===== src/rtl/cnn1d_pkg.sv =====
// Shared types and helpers for the 1-D CNN datapath blocks.
package cnn1d_pkg;

  typedef enum logic [1:0] {
    FILL = 2'd0,
    IDLE = 2'd1,
    MAC  = 2'd2,
    HOLD = 2'd3
  } state_e;

  // Bits needed to index 'value' distinct items (0 for value <= 1).
  function automatic int clog2(input int value);
    int r;
    int v;
    r = 0;
    v = value - 1;
    while (v > 0) begin
      r = r + 1;
      v = v >> 1;
    end
    return r;
  endfunction

endpackage


===== src/rtl/sample_window.sv =====
// Sliding sample window: x[KERNEL_SIZE-1] takes the newest sample, x[0] holds the oldest.
module sample_window #(
  parameter int DATA_WIDTH  = 12,
  parameter int KERNEL_SIZE = 3
) (
  input  logic                              clk,
  input  logic                              rst,
  input  logic                              i_shift_en,
  input  logic [DATA_WIDTH-1:0]             i_sample,
  output logic [KERNEL_SIZE*DATA_WIDTH-1:0] o_window
);

  logic [KERNEL_SIZE*DATA_WIDTH-1:0] r_window;

  always_ff @(posedge clk or negedge rst) begin
    if (!rst) begin
      r_window <= '0;
    end else if (i_shift_en) begin
      r_window <= {i_sample, r_window[KERNEL_SIZE*DATA_WIDTH-1:DATA_WIDTH]};
    end
  end

  assign o_window = r_window;

endmodule


===== src/rtl/convolve.sv =====
// Streaming 1-D convolution: one shared multiplier walks the window tap by tap,
// producing one result per accepted sample once the window has filled.
module convolve
  import cnn1d_pkg::*;
#(
  parameter int DATA_WIDTH   = 12,
  parameter int WEIGHT_WIDTH = 12,
  parameter int KERNEL_SIZE  = 3,
  localparam int OUT_WIDTH   = DATA_WIDTH + WEIGHT_WIDTH + clog2(KERNEL_SIZE)
) (
  input  logic                                clk,
  input  logic                                rst,
  output logic                                convolve_ready_in,
  input  logic                                convolve_valid_in,
  input  logic [DATA_WIDTH-1:0]               convolve_data_in,
  input  logic [KERNEL_SIZE*WEIGHT_WIDTH-1:0] convolve_weights_in,
  input  logic                                convolve_ready_out,
  output logic                                convolve_valid_out,
  output logic [OUT_WIDTH-1:0]                convolve_data_out,
  output state_e                              o_dbg_state
);

  localparam int TAP_W  = clog2(KERNEL_SIZE);
  localparam int CNT_W  = clog2(KERNEL_SIZE + 1);
  localparam int PROD_W = DATA_WIDTH + WEIGHT_WIDTH;

  // Handshakes: a beat transfers on a rising edge where valid && ready are both
  // high; valid holds its data stable until that edge, ready never depends on valid.
  state_e                 r_state;
  state_e                 w_next_state;
  logic [CNT_W-1:0]       r_fill_cnt;
  logic [TAP_W-1:0]       r_tap;
  logic [OUT_WIDTH-1:0]   r_acc;
  logic                   r_ready_in;
  logic                   r_valid_out;
  logic [OUT_WIDTH-1:0]   r_data_out;

  logic                                w_in_hs;
  logic                                w_out_hs;
  logic                                w_last_tap;
  logic [KERNEL_SIZE*DATA_WIDTH-1:0]   w_window;
  logic [DATA_WIDTH-1:0]               w_x_sel;
  logic [WEIGHT_WIDTH-1:0]             w_w_sel;
  logic [PROD_W-1:0]                   w_product;
  logic [OUT_WIDTH-1:0]                w_sum;

  assign w_in_hs    = convolve_valid_in && r_ready_in;
  assign w_out_hs   = r_valid_out && convolve_ready_out;
  assign w_last_tap = (r_tap == TAP_W'(KERNEL_SIZE - 1));

  sample_window #(
    .DATA_WIDTH  (DATA_WIDTH),
    .KERNEL_SIZE (KERNEL_SIZE)
  ) u_window (
    .clk        (clk),
    .rst        (rst),
    .i_shift_en (w_in_hs),
    .i_sample   (convolve_data_in),
    .o_window   (w_window)
  );

  assign w_x_sel   = w_window[r_tap*DATA_WIDTH +: DATA_WIDTH];
  assign w_w_sel   = convolve_weights_in[r_tap*WEIGHT_WIDTH +: WEIGHT_WIDTH];
  assign w_product = {{WEIGHT_WIDTH{1'b0}}, w_x_sel} * {{DATA_WIDTH{1'b0}}, w_w_sel};
  assign w_sum     = r_acc + {{(OUT_WIDTH-PROD_W){1'b0}}, w_product};

  always_ff @(posedge clk or negedge rst) begin
    if (!rst) begin
      r_state <= FILL;
    end else begin
      r_state <= w_next_state;
    end
  end

  always_comb begin
    w_next_state = r_state;
    case (r_state)
      FILL:    if (w_in_hs && (r_fill_cnt == CNT_W'(KERNEL_SIZE - 1))) w_next_state = MAC;
      IDLE:    if (w_in_hs) w_next_state = MAC;
      MAC:     if (w_last_tap) w_next_state = HOLD;
      HOLD:    if (w_out_hs) w_next_state = IDLE;
      default: w_next_state = FILL;
    endcase
  end

  always_ff @(posedge clk or negedge rst) begin
    if (!rst) begin
      r_fill_cnt  <= '0;
      r_tap       <= '0;
      r_acc       <= '0;
      r_ready_in  <= 1'b1;
      r_valid_out <= 1'b0;
      r_data_out  <= '0;
    end else begin
      if ((r_state == FILL) && w_in_hs) begin
        r_fill_cnt <= r_fill_cnt + CNT_W'(1);
      end
      // Input is closed from the triggering handshake until the result is taken.
      if (w_in_hs && (w_next_state == MAC)) begin
        r_ready_in <= 1'b0;
      end else if (w_out_hs) begin
        r_ready_in <= 1'b1;
      end
      if (r_state == MAC) begin
        if (w_last_tap) begin
          r_data_out  <= w_sum;
          r_valid_out <= 1'b1;
          r_acc       <= '0;
          r_tap       <= '0;
        end else begin
          r_acc <= w_sum;
          r_tap <= r_tap + TAP_W'(1);
        end
      end else if (w_out_hs) begin
        r_valid_out <= 1'b0;
      end
    end
  end

  assign convolve_ready_in  = r_ready_in;
  assign convolve_valid_out = r_valid_out;
  assign convolve_data_out  = r_data_out;
  assign o_dbg_state        = r_state;

endmodule

===== config.mk =====
export PLATFORM = asap7
export DESIGN_NAME = convolve
export DESIGN_NICKNAME = d
export VERILOG_FILES = /design/src/rtl/cnn1d_pkg.sv /design/src/rtl/sample_window.sv /design/src/rtl/convolve.sv
export SDC_FILE = /design/constraint.sdc
export NUM_CORES = 1
export LEC_CHECK = 0
export ABC_AREA = 1
export BUFFER_PORTS_ARGS = -buffer_cell BUFx2_ASAP7_75t_R
export CAP_MARGIN = 20
export CORE_ASPECT_RATIO = 0.7
export CORE_MARGIN = 2.5
export CORE_UTILIZATION = 45
export CORNER = TC
export CTS_CLUSTER_DIAMETER = 25
export CTS_CLUSTER_SIZE = 25
export DETAILED_ROUTE_END_ITERATION = 8
export GPL_ROUTABILITY_DRIVEN = 0
export SLEW_MARGIN = 20
export SYNTH_ARGS = -nofsm -noshare
export SYNTH_HDL_FRONTEND = slang
export SYNTH_HIERARCHICAL = 1
export SYNTH_MINIMUM_KEEP_SIZE = 0
export SYNTH_SLANG_ARGS = --single-unit

===== constraint.sdc =====
# times in ps, capacitances in fF
create_clock -name clk -period 1090 [get_ports clk]
set_input_delay 54.5 -clock clk [delete_from_list [all_inputs] [get_ports clk]]
set_output_delay 54.5 -clock clk [all_outputs]
set_load 2 [all_outputs]

==> run summary, run 1 <==
The run finished with clean final reports. The most used cell along the critical path is FAx1_ASAP7_75t_R. The share of the synthesized area in compound gates (AO/OA/AOI/OAI) is between 10 and 15%. The critical-path cell with the highest stage delay is DFFASRHQNx1_ASAP7_75t_R.

The clock tree buffer depth came out at 2. The number of global-route vias before repair was approximately 9000. The CTS tree is built. Clock-pin slew was measured on the worst setup and hold paths at between 15 and 20 ps.

The global routing usage summed across all routing layers came out at under 10%. Hold is met by around 7.4 ps. The routed via count came out at 9684. Of all flip-flops after synthesis, the portion carrying an async set or reset was 100%. The total half-perimeter wirelength after legalization and detailed placement is 2510 um. The kind of critical path is register to register. The end of the worst register-to-register path is r_acc[24]. The pin count of the biggest net entering global routing came out at 55.

The root buffer cell chosen for the clock tree is BUFx8_ASAP7_75t_R. The final number of hold-violating endpoints came out at 0. The routed wire length is 3120 um. The cts-stage hold buffer count is 0. The post-CTS setup repair buffer count is 0. The required time of the critical path came out at 1123 ps. After detailed routing, the average wire length per cell comes to 2.19 um. The tightest slew margin relative to the limit came out at about 26%. The synthesized area divided by synthesized cell count is approximately 0.12 sq um. The initial utilization of the core area, before any placement, comes to around 46%. After Yosys synthesis, XOR and XNOR cells account for 9.24% of the synthesized area.

For this run, design rule violations remaining after detail routing come to 0. The synthesized cell area is 146 sq um. Counting I/O delays and the setup requirement, the final critical path takes between 900 and 1000 ps.

In this run the worst hold path is classified as input pin to async pin. The synthesis-stage register bit count came out at between 90 and 100. The synthesis-to-finish area growth is 7.87%. The worst flop-to-flop path startpoint is r_tap[0]. On the final layout, the worst clock skew is around 4.4 ps.

The filler cells instantiated in the layout total roughly 1700. The pre-antenna-repair detailed-routing pass consisted of 4 iterations. The final max-slew violation count came to 0.

The initial detailed-routing violation count came out at 213. The clock net sink count is 96. The number of placement rows came out at 55. The arrival time of data at the critical path endpoint is 1032 ps. The count of yosys warnings during synthesis is 33.

The fraction of the cycle the final worst path needs came out at between 90 and 100%. The reg2reg setup slack came out at between 90 and 100 ps. The die covers approximately 530 sq um.

The worst register-to-register path has a depth of 20. The number of different library cells used by synthesis comes to 40. The leftover overflow at the end of global routing is 0. The detail route stage leaves a number of antenna-violating nets equal to 0.

Clock tree synthesis inserted a total of 9 buffers. The post-CTS resize count came out at 0. The number of H-tree levels came out at 3. The number of maximum-capacitance constraint violations is 0. The later pin in the worst-skew pair is clocked with a latency of just under 60 ps. The setup TNS came out at 0 ps.

The share of the Yosys chip area taken by registers is between 20% and 30%. The final-report setup violation count is 0. In this run the worst path has a maximum fanout of 21. The gate count of the mapped netlist is 1171. The die outline height came out at 20.1 um. The type of element capturing the critical path is a register. The worst setup path is launched from a register.

The wire length of the first global-routing pass came out at 4980 um. The transition time of the tightest slew-check pin came out at 237 ps. The share of post-route cells with drive strength above 1 came out at 26.0%.

The library cell used most frequently in the layout, excluding fill and tap cells, is INVx1_ASAP7_75t_R. The maximum frequency from static timing analysis came out at roughly 1000 MHz. For this run, the leading register cell type out of synthesis is DFFASRHQNx1_ASAP7_75t_R. The core region is 318 sq um. The largest single stage delay on the critical path is ~90 ps. The number of antenna repair diodes came out at 0.

The post-synthesis share of cell area spent on full adders, half adders and majority gates is around 17%. Setup repair after global routing left no endpoint under its margin. After synthesis, the largest family of logic cells by area is simple AND/OR/NAND/NOR gates. The count of boundary I/O pins is slightly above 80. Walking the worst path, the cells encountered are NOR2x1 > AO22x1 > AO21x1 > NAND2x1 > FAx1 > FAx1 > INVx1 > FAx1 > FAx1 > FAx1 > XOR2x2 > AND2x2 > AND2x2 > AND3x1 > NAND2x1 > NAND2x1 > NAND2x1 > OA21x2 > XOR2x1 > OAI22x1. The number of buffers inserted by port buffering is slightly above 80. The top cell types in the final layout, fill and taps aside, are 223 x INVx1_ASAP7_75t_R, 169 x NAND2x1_ASAP7_75t_R, 127 x AND2x2_ASAP7_75t_R. After the last flow step, the layout net total stands at between 1000 and 1500. The simple-gate share of the synthesized area came out at 24.6%.

The detail-routed via count per cell is approximately 6.8. The horizontal die dimension came out at roughly 27 um.
[logic make-up (layout without fill, tap and decap cells)]
| kind of cell | count (synthesis) | count (layout) |
|---|---|---|
| compound gates | 189 | 189 |
| other cells | 2 | 96 |
| fa+ha+maj | 120 | 120 |
| buf+inv | 279 | 329 |
| xor+xnor | 84 | 84 |
| flops | 96 | 96 |
| simple gates | 401 | 401 |
[through the flow]
step / setup WS [ps] / instance area, sq um / instances / util (%)
after floorplan: 163 / 150 / 1265 / -
after global placement: 114 / 155 / 1410 / 48.7
after detailed placement: 98.2 / 155 / 1410 / 48.7
after CTS: 91.0 / 157 / 1425 / 49.4
after global routing: 50.3 / 157 / 1425 / 49.4
final: 91.3 / 157 / 1425 / 49.4
[flip-flops by register name, indices dropped and copies added (netlist names)]
signal	count
convolve_data_out	26
convolve_ready_in	1
convolve_valid_out	1
o_dbg_state	2
r_acc	26
r_fill_cnt	2
r_tap	2
u_window/o_window	36
[cell usage after synthesis, types with 4 or more instances]
cell type                instances  area (sq um)
NAND2x2_ASAP7_75t_R              4         0.583
OAI21x1_ASAP7_75t_R             31          3.62
AND3x1_ASAP7_75t_R              21          1.84
XOR2x2_ASAP7_75t_R              67          10.7
AO21x1_ASAP7_75t_R              69          6.04
AO22x1_ASAP7_75t_R              24          3.15
DFFASRHQNx1_ASAP7_75t_R         96          36.4
AND2x2_ASAP7_75t_R             127          11.1
AOI21x1_ASAP7_75t_R             22          2.57
AO32x1_ASAP7_75t_R               4         0.467
OAI22x1_ASAP7_75t_R             16          2.33
NOR2x1_ASAP7_75t_R              69          6.04
NAND2x1_ASAP7_75t_R            169          14.8
BUFx2_ASAP7_75t_R               40          2.92
FAx1_ASAP7_75t_R               117          23.9
OA21x2_ASAP7_75t_R              10          1.02
BUFx6f_ASAP7_75t_R               4         0.583
INVx2_ASAP7_75t_R                4         0.233
AO221x1_ASAP7_75t_R              8          1.17
XNOR2x2_ASAP7_75t_R             16          2.57
INVx1_ASAP7_75t_R              223          9.75
[area by class of cell]
cell class | count | area [sq um] | area share, %
Multi-Input combinational cell | 794 | 94.7 | 60.2
Sequential cell | 96 | 36.4 | 23.1
Inverter | 228 | 10.1 | 6.39
Timing Repair Buffer | 86 | 6.36 | 4.04
Tie cell | 96 | 4.20 | 2.67
Tap cell | 110 | 3.21 | 2.04
Clock buffer | 14 | 2.38 | 1.51
Clock inverter | 1 | 0.102 | 0.0648
[layer usage]
layer / vias up / GRT usage, % / part of all wire (%) / routed length [um]
M1: 3479 / - / - / -
M2: 5611 / 17.4 / 40 / 1250
M3: 509 / 13.8 / 47 / 1470
M4: 85 / 1.95 / 8.3 / 260
M5: 0 / 2.21 / 4.3 / 134
M6: 0 / 0 / 0 / 0
M7: - / 0 / 0 / 0
[worst max-delay path: cells and delay by family (launching register included)]
family | cells | cell delay [ps]
compound gates | 4 | 155
xor+xnor | 2 | 84
fa+ha+maj | 5 | 384
buf+inv | 1 | 21
flops | 1 | 90
simple gates | 8 | 230
[how the worst max path moves through the flow]
stage	startpoint	to	slack (ps)	cells past startpoint
2_1_floorplan	r_tap[1]	r_acc[19]	163	27
3_3_place_gp	r_tap[0]	convolve_data_out[19]	114	23
3_5_place_dp	r_tap[0]	convolve_data_out[24]	98	20
4_1_cts	r_tap[0]	r_acc[24]	91	20
5_1_grt	r_tap[0]	r_acc[19]	50	23
6_report	r_tap[0]	r_acc[24]	91	20
Power of run 1 is not shown: default switching activity piles up to over one toggle a cycle in this logic, so the estimate is an artifact.
==> inputs of run 2 (changes only) <==
- REMOVE_ABC_BUFFERS: not set -> 1
==> run 2 against run 1 <==
  * Global-route usage down 0.66 points
  * Sequential share of layout area hardly changed
  * Count of clock-buffer cells in the layout shrank 2
  * Critical endpoint is now r_acc[19]
  * Largest cell class unchanged
==> run summary, run 2 (same netlist as run 1, synthesis figures left out) <==
The endpoint identified for the worst register-to-register timing path is r_acc[19]. In the layout the commonest cells are 223 x INVx1_ASAP7_75t_R, 169 x NAND2x1_ASAP7_75t_R, 127 x AND2x2_ASAP7_75t_R. The insertion delay to the later sink of the worst-skew pair is 58 ps (about the same). The arrival time of data at the critical path endpoint was 1018 ps (-14 ps).

The number of maximum-capacitance constraint violations is 0 (unchanged). The number of cells on the worst reg-to-reg path is 24 (+20%). The final routed DRC violation total came out at 0 (unchanged). Compared with the post-synthesis result, the final layout area differs by 7.98%. The most common cell after layout, fill and taps aside is INVx1_ASAP7_75t_R. The initial detailed-routing violation count came to 206 (-3.3%). Setup repair after global routing left no endpoint under its margin. The area enclosed by the die boundary is 532 sq um (unchanged). The post-CTS setup repair buffer count is 0 (unchanged). The clock skew is 4.11 ps (-0.303 ps). TritonCTS built the clock tree. The maximum fanout along the worst path came out at 21 (unchanged). The tightest slew margin relative to the limit is 24.8% (-1.2 points). The fill cell instance count of the final layout came out at 1770 (+1.4%). The final-report setup violation count came out at 0 (unchanged). The shortest period the worst path allows was 985 ps (-13.7 ps). The routed via count came out at 9381 (-3.1%). For hold timing, the worst endpoint is u_window/o_window[25]. The global routing usage summed across all routing layers came out at 6.57% (-0.66 points). The kind of critical path is register to register. The total CTS buffers is 9 (unchanged). The number of H-tree levels came to 3 (unchanged). The fraction of the cycle the final worst path needs is 90.4% (-1.3 points). The path class of the tightest hold or removal check is input pin to register. The die outline height came to 20.1 um (unchanged).

The count of cells along the worst hold path came out at 3. The total half-perimeter wirelength after legalization and detailed placement came out at 2320 um (-7.4%). The required time of the critical path came out at 1123 ps (about the same). The flip-flop and latch area came out at 36.4 sq um (unchanged). The number of antenna repair diodes came out at 0 (unchanged). The starting density of the core came out at 45.8% (unchanged).

The clock-pin slew reported for the worst setup and hold paths after clock tree synthesis came out at 20 ps (about the same). The cts-stage hold buffer count came to 0 (unchanged). The flow ran to the end, and the final reports show no timing, DRC or antenna violations. The number of flip-flops in the largest register is 36 (unchanged). The wire length of the first global-routing pass came out at 4610 um (-7.4%). The number of buffers inserted by port buffering is 81 (unchanged). The final max-slew violation count was 0 (unchanged). The post-CTS resize count came out at 0 (unchanged). The worst flop-to-flop path startpoint is r_tap[1].

The post-route antenna net violation count is 0 (unchanged). The core area came to 318 sq um (unchanged). The worst setup path is launched from a register.

The setup TNS came out at 0 ps (unchanged). The final number of hold-violating endpoints is 0 (unchanged). The count of nets after finishing is 1481 (+0.068%).

The leftover overflow at the end of global routing is 0 (unchanged). The routed length per instance is 1.98 um (-9.5%). The reg2reg setup slack came out at 105 ps (+14 ps). The number of global-route vias before repair came out at 8944 (-2.6%). The routed wire length was 2830 um (-9.3%). The detail-routed via count per cell is 6.57 (-3.3%). The clock net sink count is 96 (unchanged).

The horizontal die dimension was 26.5 um (unchanged). The count of boundary I/O pins is 82 (unchanged). The first-pass detailed-route iteration total came out at 3 (-1).

Clock tree synthesis selected as its root buffer the cell BUFx8_ASAP7_75t_R. The pin count of the biggest net entering global routing came to 56 (+1.8%). The type of element capturing the critical path is a register.

The clock tree buffer depth is 2 (unchanged). The combined area of the multi-input logic cells is 94.7 sq um (unchanged). The share of post-route cells with drive strength above 1 came out at 26.1% (+0.11 points). In this run the most critical hold path is launched from convolve_data_in[1]. The maximum frequency from static timing analysis came to 1020 MHz (+1.4%). The number of placement rows is 55 (unchanged). The transition time of the tightest slew-check pin came out at 241 ps (+3.92 ps).
-- run 2: critical path: stages, from the launching register on --
cell and delay, ps:
DFFASRHQNx1_ASAP7_75t_R 66, INVx2_ASAP7_75t_R 33, NOR2x1_ASAP7_75t_R 64, AO22x1_ASAP7_75t_R 50, AO21x1_ASAP7_75t_R 60, AND2x2_ASAP7_75t_R 43, FAx1_ASAP7_75t_R 65, FAx1_ASAP7_75t_R 56
INVx1_ASAP7_75t_R 20, FAx1_ASAP7_75t_R 67, FAx1_ASAP7_75t_R 52, INVx1_ASAP7_75t_R 21, FAx1_ASAP7_75t_R 70, NOR2x1_ASAP7_75t_R 28, INVx1_ASAP7_75t_R 15, NAND2x1_ASAP7_75t_R 18
NOR2x1_ASAP7_75t_R 13, AO21x1_ASAP7_75t_R 25, AO21x1_ASAP7_75t_R 27, AO21x1_ASAP7_75t_R 31, AO21x1_ASAP7_75t_R 31, AO21x1_ASAP7_75t_R 28, AO21x1_ASAP7_75t_R 24, XNOR2x2_ASAP7_75t_R 29
OAI22x1_ASAP7_75t_R 13
-- run 2: layout make-up --
class	count	share of cell area, %
tap	110	2.04
sequential	96	23.1
tie	96	2.66
multi-input combinational	794	60.1
inverter	228	6.38
clock buffer	12	1.35
timing repair buffer	87	4.09
clock inverter	4	0.268
-- run 2: metrics by stage --
stage / utilization (%) / setup slack (ps) / cell area, sq um / hold WS [ps] / std cells
detailed placement: 48.7 / 109 / 155 / 56.8 / 1411
global route: 49.5 / 50.2 / 158 / 8.68 / 1427
CTS: 49.5 / 104 / 158 / 10.2 / 1427
global placement: 48.7 / 121 / 155 / 56.5 / 1411
finish: 49.5 / 105 / 158 / 12.9 / 1427
floorplan: - / 82.8 / 145 / 27.8 / 1214
-- run 2: how the worst max path moves through the flow --
stage / cells past startpoint / start / end
after CTS: 24 / r_tap[1] / r_acc[19]
after global placement: 21 / r_tap[1] / convolve_data_out[24]
after floorplan: 23 / r_tap[0] / convolve_data_out[19]
after detailed placement: 24 / r_tap[1] / convolve_data_out[19]
after global routing: 24 / r_tap[1] / r_acc[19]
final: 24 / r_tap[1] / r_acc[19]
-- run 2: per-layer routing --
metal  wire, um  GRT usage [%]  up-vias  share of wire [%]
M1            -              -     3478                  -
M2         1120           15.4     5459                 40
M3         1410           13.1      378                 50
M4          220           2.27       66                7.8
M5           73           1.25        0                2.6
M6            0              0        0                  0
M7            0              0        -                  0
Power of run 2 is left out for the same reason.
==> inputs of run 3 (changes only) <==
- CORE_UTILIZATION: 45 -> 62
- PLACE_DENSITY: not set -> 0.84
- SETUP_SLACK_MARGIN: not set -> 20.0
==> run 3 against run 2 <==
  * Critical path depth increased by 1
  * Worst hold slack lost 9.8 ps
  * Global-route usage rose by 1.6 points
  * Fmax fell by 2.5%
  * Clock skew is 1.9 ps higher
  * Final cell count shrank 0.28%
  * Utilization up 20 points
  * Via count increased by 2.9%
  * First-iteration DRC count increased by 33%
  * Wire length fell by 4.0%
  * Final area hardly changed
  * Largest cell class unchanged
  * Highest routed layer unchanged
==> run summary, run 3 (same netlist as run 1, synthesis figures left out) <==
The run finished with clean final reports. The area enclosed by the die boundary came out at 416 sq um (-22%). The number of global-route vias before repair came out at 9371 (+4.8%).

The number of H-tree levels came to 3 (unchanged). The initial detailed-routing violation count is 275 (+33%). The final number of hold-violating endpoints was 0 (unchanged). The number of maximum-capacitance constraint violations came out at 0 (unchanged).

The insertion delay to the later sink of the worst-skew pair came out at 71 ps (+12 ps). The maximum cell stage delay along the critical path is 70 ps (about the same). Setup repair after global routing left no endpoint under its margin. The number of antenna repair diodes came out at 0 (unchanged). The required time of the critical path came out at 1138 ps (+15 ps). The clock-pin slew reported for the worst setup and hold paths after clock tree synthesis was 30 ps (+10 ps). The maximum fanout along the worst path came out at 21 (unchanged). The detail-routed via count per cell is 6.78 (+3.2%).

The first-pass detailed-route iteration total came out at 4 (+1). The count of nets after finishing came out at 1495 (+0.95%). The final-layout worst hold slack came out at 3.08 ps (-9.83 ps). In the layout the commonest cells are 223 x INVx1_ASAP7_75t_R, 169 x NAND2x1_ASAP7_75t_R, 127 x AND2x2_ASAP7_75t_R.

The tightest slew margin relative to the limit came out at 26.9% (+2.1 points). The routed via count is 9651 (+2.9%). The setup TNS is 0 ps (unchanged).

The routed wire length came out at 2710 um (-4.0%). The CTS tree is built. The kind of launch point of the worst setup path is a register. The starting density of the core came out at 64.4% (+19 points). The shortest period the worst path allows is 1010 ps (+25.2 ps). The type of element capturing the critical path is a register.

The largest individual stage delay along the critical path comes from the cell FAx1_ASAP7_75t_R. The wire length of the first global-routing pass came to 4580 um (-0.63%). The number of flip-flops in the largest register is 36 (unchanged). The synthesis-to-finish area growth came to 8.06% (about the same). The die outline height was 17.8 um (-11%). The post-CTS resize count is 0 (unchanged). In this run the worst hold path is classified as input pin to async pin.

The clock skew is 6.01 ps (+1.90 ps). The tree is rooted in a BUFx4_ASAP7_75t_R. The horizontal die dimension came to 23.3 um (-12%). The cts-stage hold buffer count came out at 13 (+13).

The transition time of the tightest slew-check pin came out at 234 ps (-6.75 ps). The number of buffers inserted by port buffering is 81 (unchanged). The pin count of the biggest net entering global routing is 64 (+14%). The post-CTS setup repair buffer count is 0 (unchanged).

The share of post-route cells with drive strength above 1 is 26.9% (+0.78 points). The post-route antenna net violation count came out at 0 (unchanged). The critical path is of the register to register type. The library cell used most frequently in the layout, excluding fill and tap cells, is INVx1_ASAP7_75t_R.

The clock net sink count came out at 96 (unchanged). The number of placement rows came out at 46 (-16%). The most used cell along the critical path is AO21x1_ASAP7_75t_R. The arrival time of data at the critical path endpoint came out at 1058 ps (+40 ps). The total half-perimeter wirelength after legalization and detailed placement came out at 2240 um (-3.5%).

The global routing usage summed across all routing layers came out at 8.21% (+1.6 points). The total CTS buffers came out at 9 (unchanged). The clock tree buffer depth is 2 (unchanged). The routed length per instance came to 1.91 um (-3.8%). The final routed DRC violation total was 0 (unchanged). The final-report setup violation count came out at 0 (unchanged). The maximum frequency from static timing analysis came to 990 MHz (-2.5%). The core area came out at 227 sq um (-29%). The final max-slew violation count is 0 (unchanged). The fraction of the cycle the final worst path needs came out at 92.7% (+2.3 points).

The leftover overflow at the end of global routing is 0 (unchanged). The count of boundary I/O pins came to 82 (unchanged).
[run 3: changes by cell type in the layout (fill, tap and decap cells not counted)]
cell,previous run,this run
BUFx10_ASAP7_75t_R,1,0
BUFx4_ASAP7_75t_R,0,9
INVx6_ASAP7_75t_R,2,3
BUFx8_ASAP7_75t_R,11,1
CKINVDCx5p33_ASAP7_75t_R,0,1
BUFx2_ASAP7_75t_R,80,93
INVx5_ASAP7_75t_R,1,0
INVx3_ASAP7_75t_R,1,2
BUFx16f_ASAP7_75t_R,0,1
[run 3: final cells by class]
| cell class | count | area [sq um] |
|---|---|---|
| clock buffers | 10 | 1.09 |
| clock inverters | 6 | 0.831 |
| fillers | 1229 | 69.0 |
| inverters | 228 | 10.1 |
| multi-input cells | 794 | 94.7 |
| flip-flops and latches | 96 | 36.4 |
| well taps | 92 | 2.68 |
| tie cells | 96 | 4.20 |
| repair buffers | 101 | 7.71 |
[run 3: metal layers]
layer | share of wire (%) | track usage, % | routed length, um | vias up
M1 | - | - | - | 3506
M2 | 34 | 18.7 | 922 | 5450
M3 | 51 | 16.6 | 1390 | 628
M4 | 12 | 2.92 | 336 | 67
M5 | 2.4 | 1.62 | 66 | 0
M6 | 0 | 0 | 0 | 0
M7 | 0 | 0 | 0 | -
[run 3: worst paths after layout]
| check | startpoint | endpoint | slack (ps) | depth (start not counted) |
|---|---|---|---|---|
| worst max register to register | r_tap[1] | r_acc[19] | 80 | 25 |
| worst min-delay path | rst | u_window/o_window[11] | 3 | 2 |
| max in group asynchronous | rst | r_acc[4] | 923 | 4 |
| worst min register to register | u_window/o_window[29] | u_window/o_window[29] | 55 | 1 |
| min in group clk | convolve_data_in[5] | u_window/o_window[29] | 14 | 4 |
| worst max-delay path | r_tap[1] | r_acc[19] | 80 | 25 |
[run 3: per-stage QoR]
stage | area, sq um | cells | setup WS [ps] | utilization [%]
finish | 158 | 1423 | 79.8 | 69.6
global route | 158 | 1423 | 28.2 | 69.6
CTS | 157 | 1422 | 83.5 | 69.4
detailed placement | 155 | 1393 | 88.1 | 68.2
global placement | 155 | 1393 | 105 | 68.2
floorplan | 145 | 1214 | 82.8 | -
[run 3: critical path, delay by kind of cell (launching register included)]
family,cells,cell delay [ps]
xor gates and xnor gates,1,30
buffers and inverters,5,125
AOI/OAI and AO/OA,9,288
and+or+nand+nor,5,163
DFF,1,60
adders and majority gates,5,309
Power of run 3 is left out for the same reason.
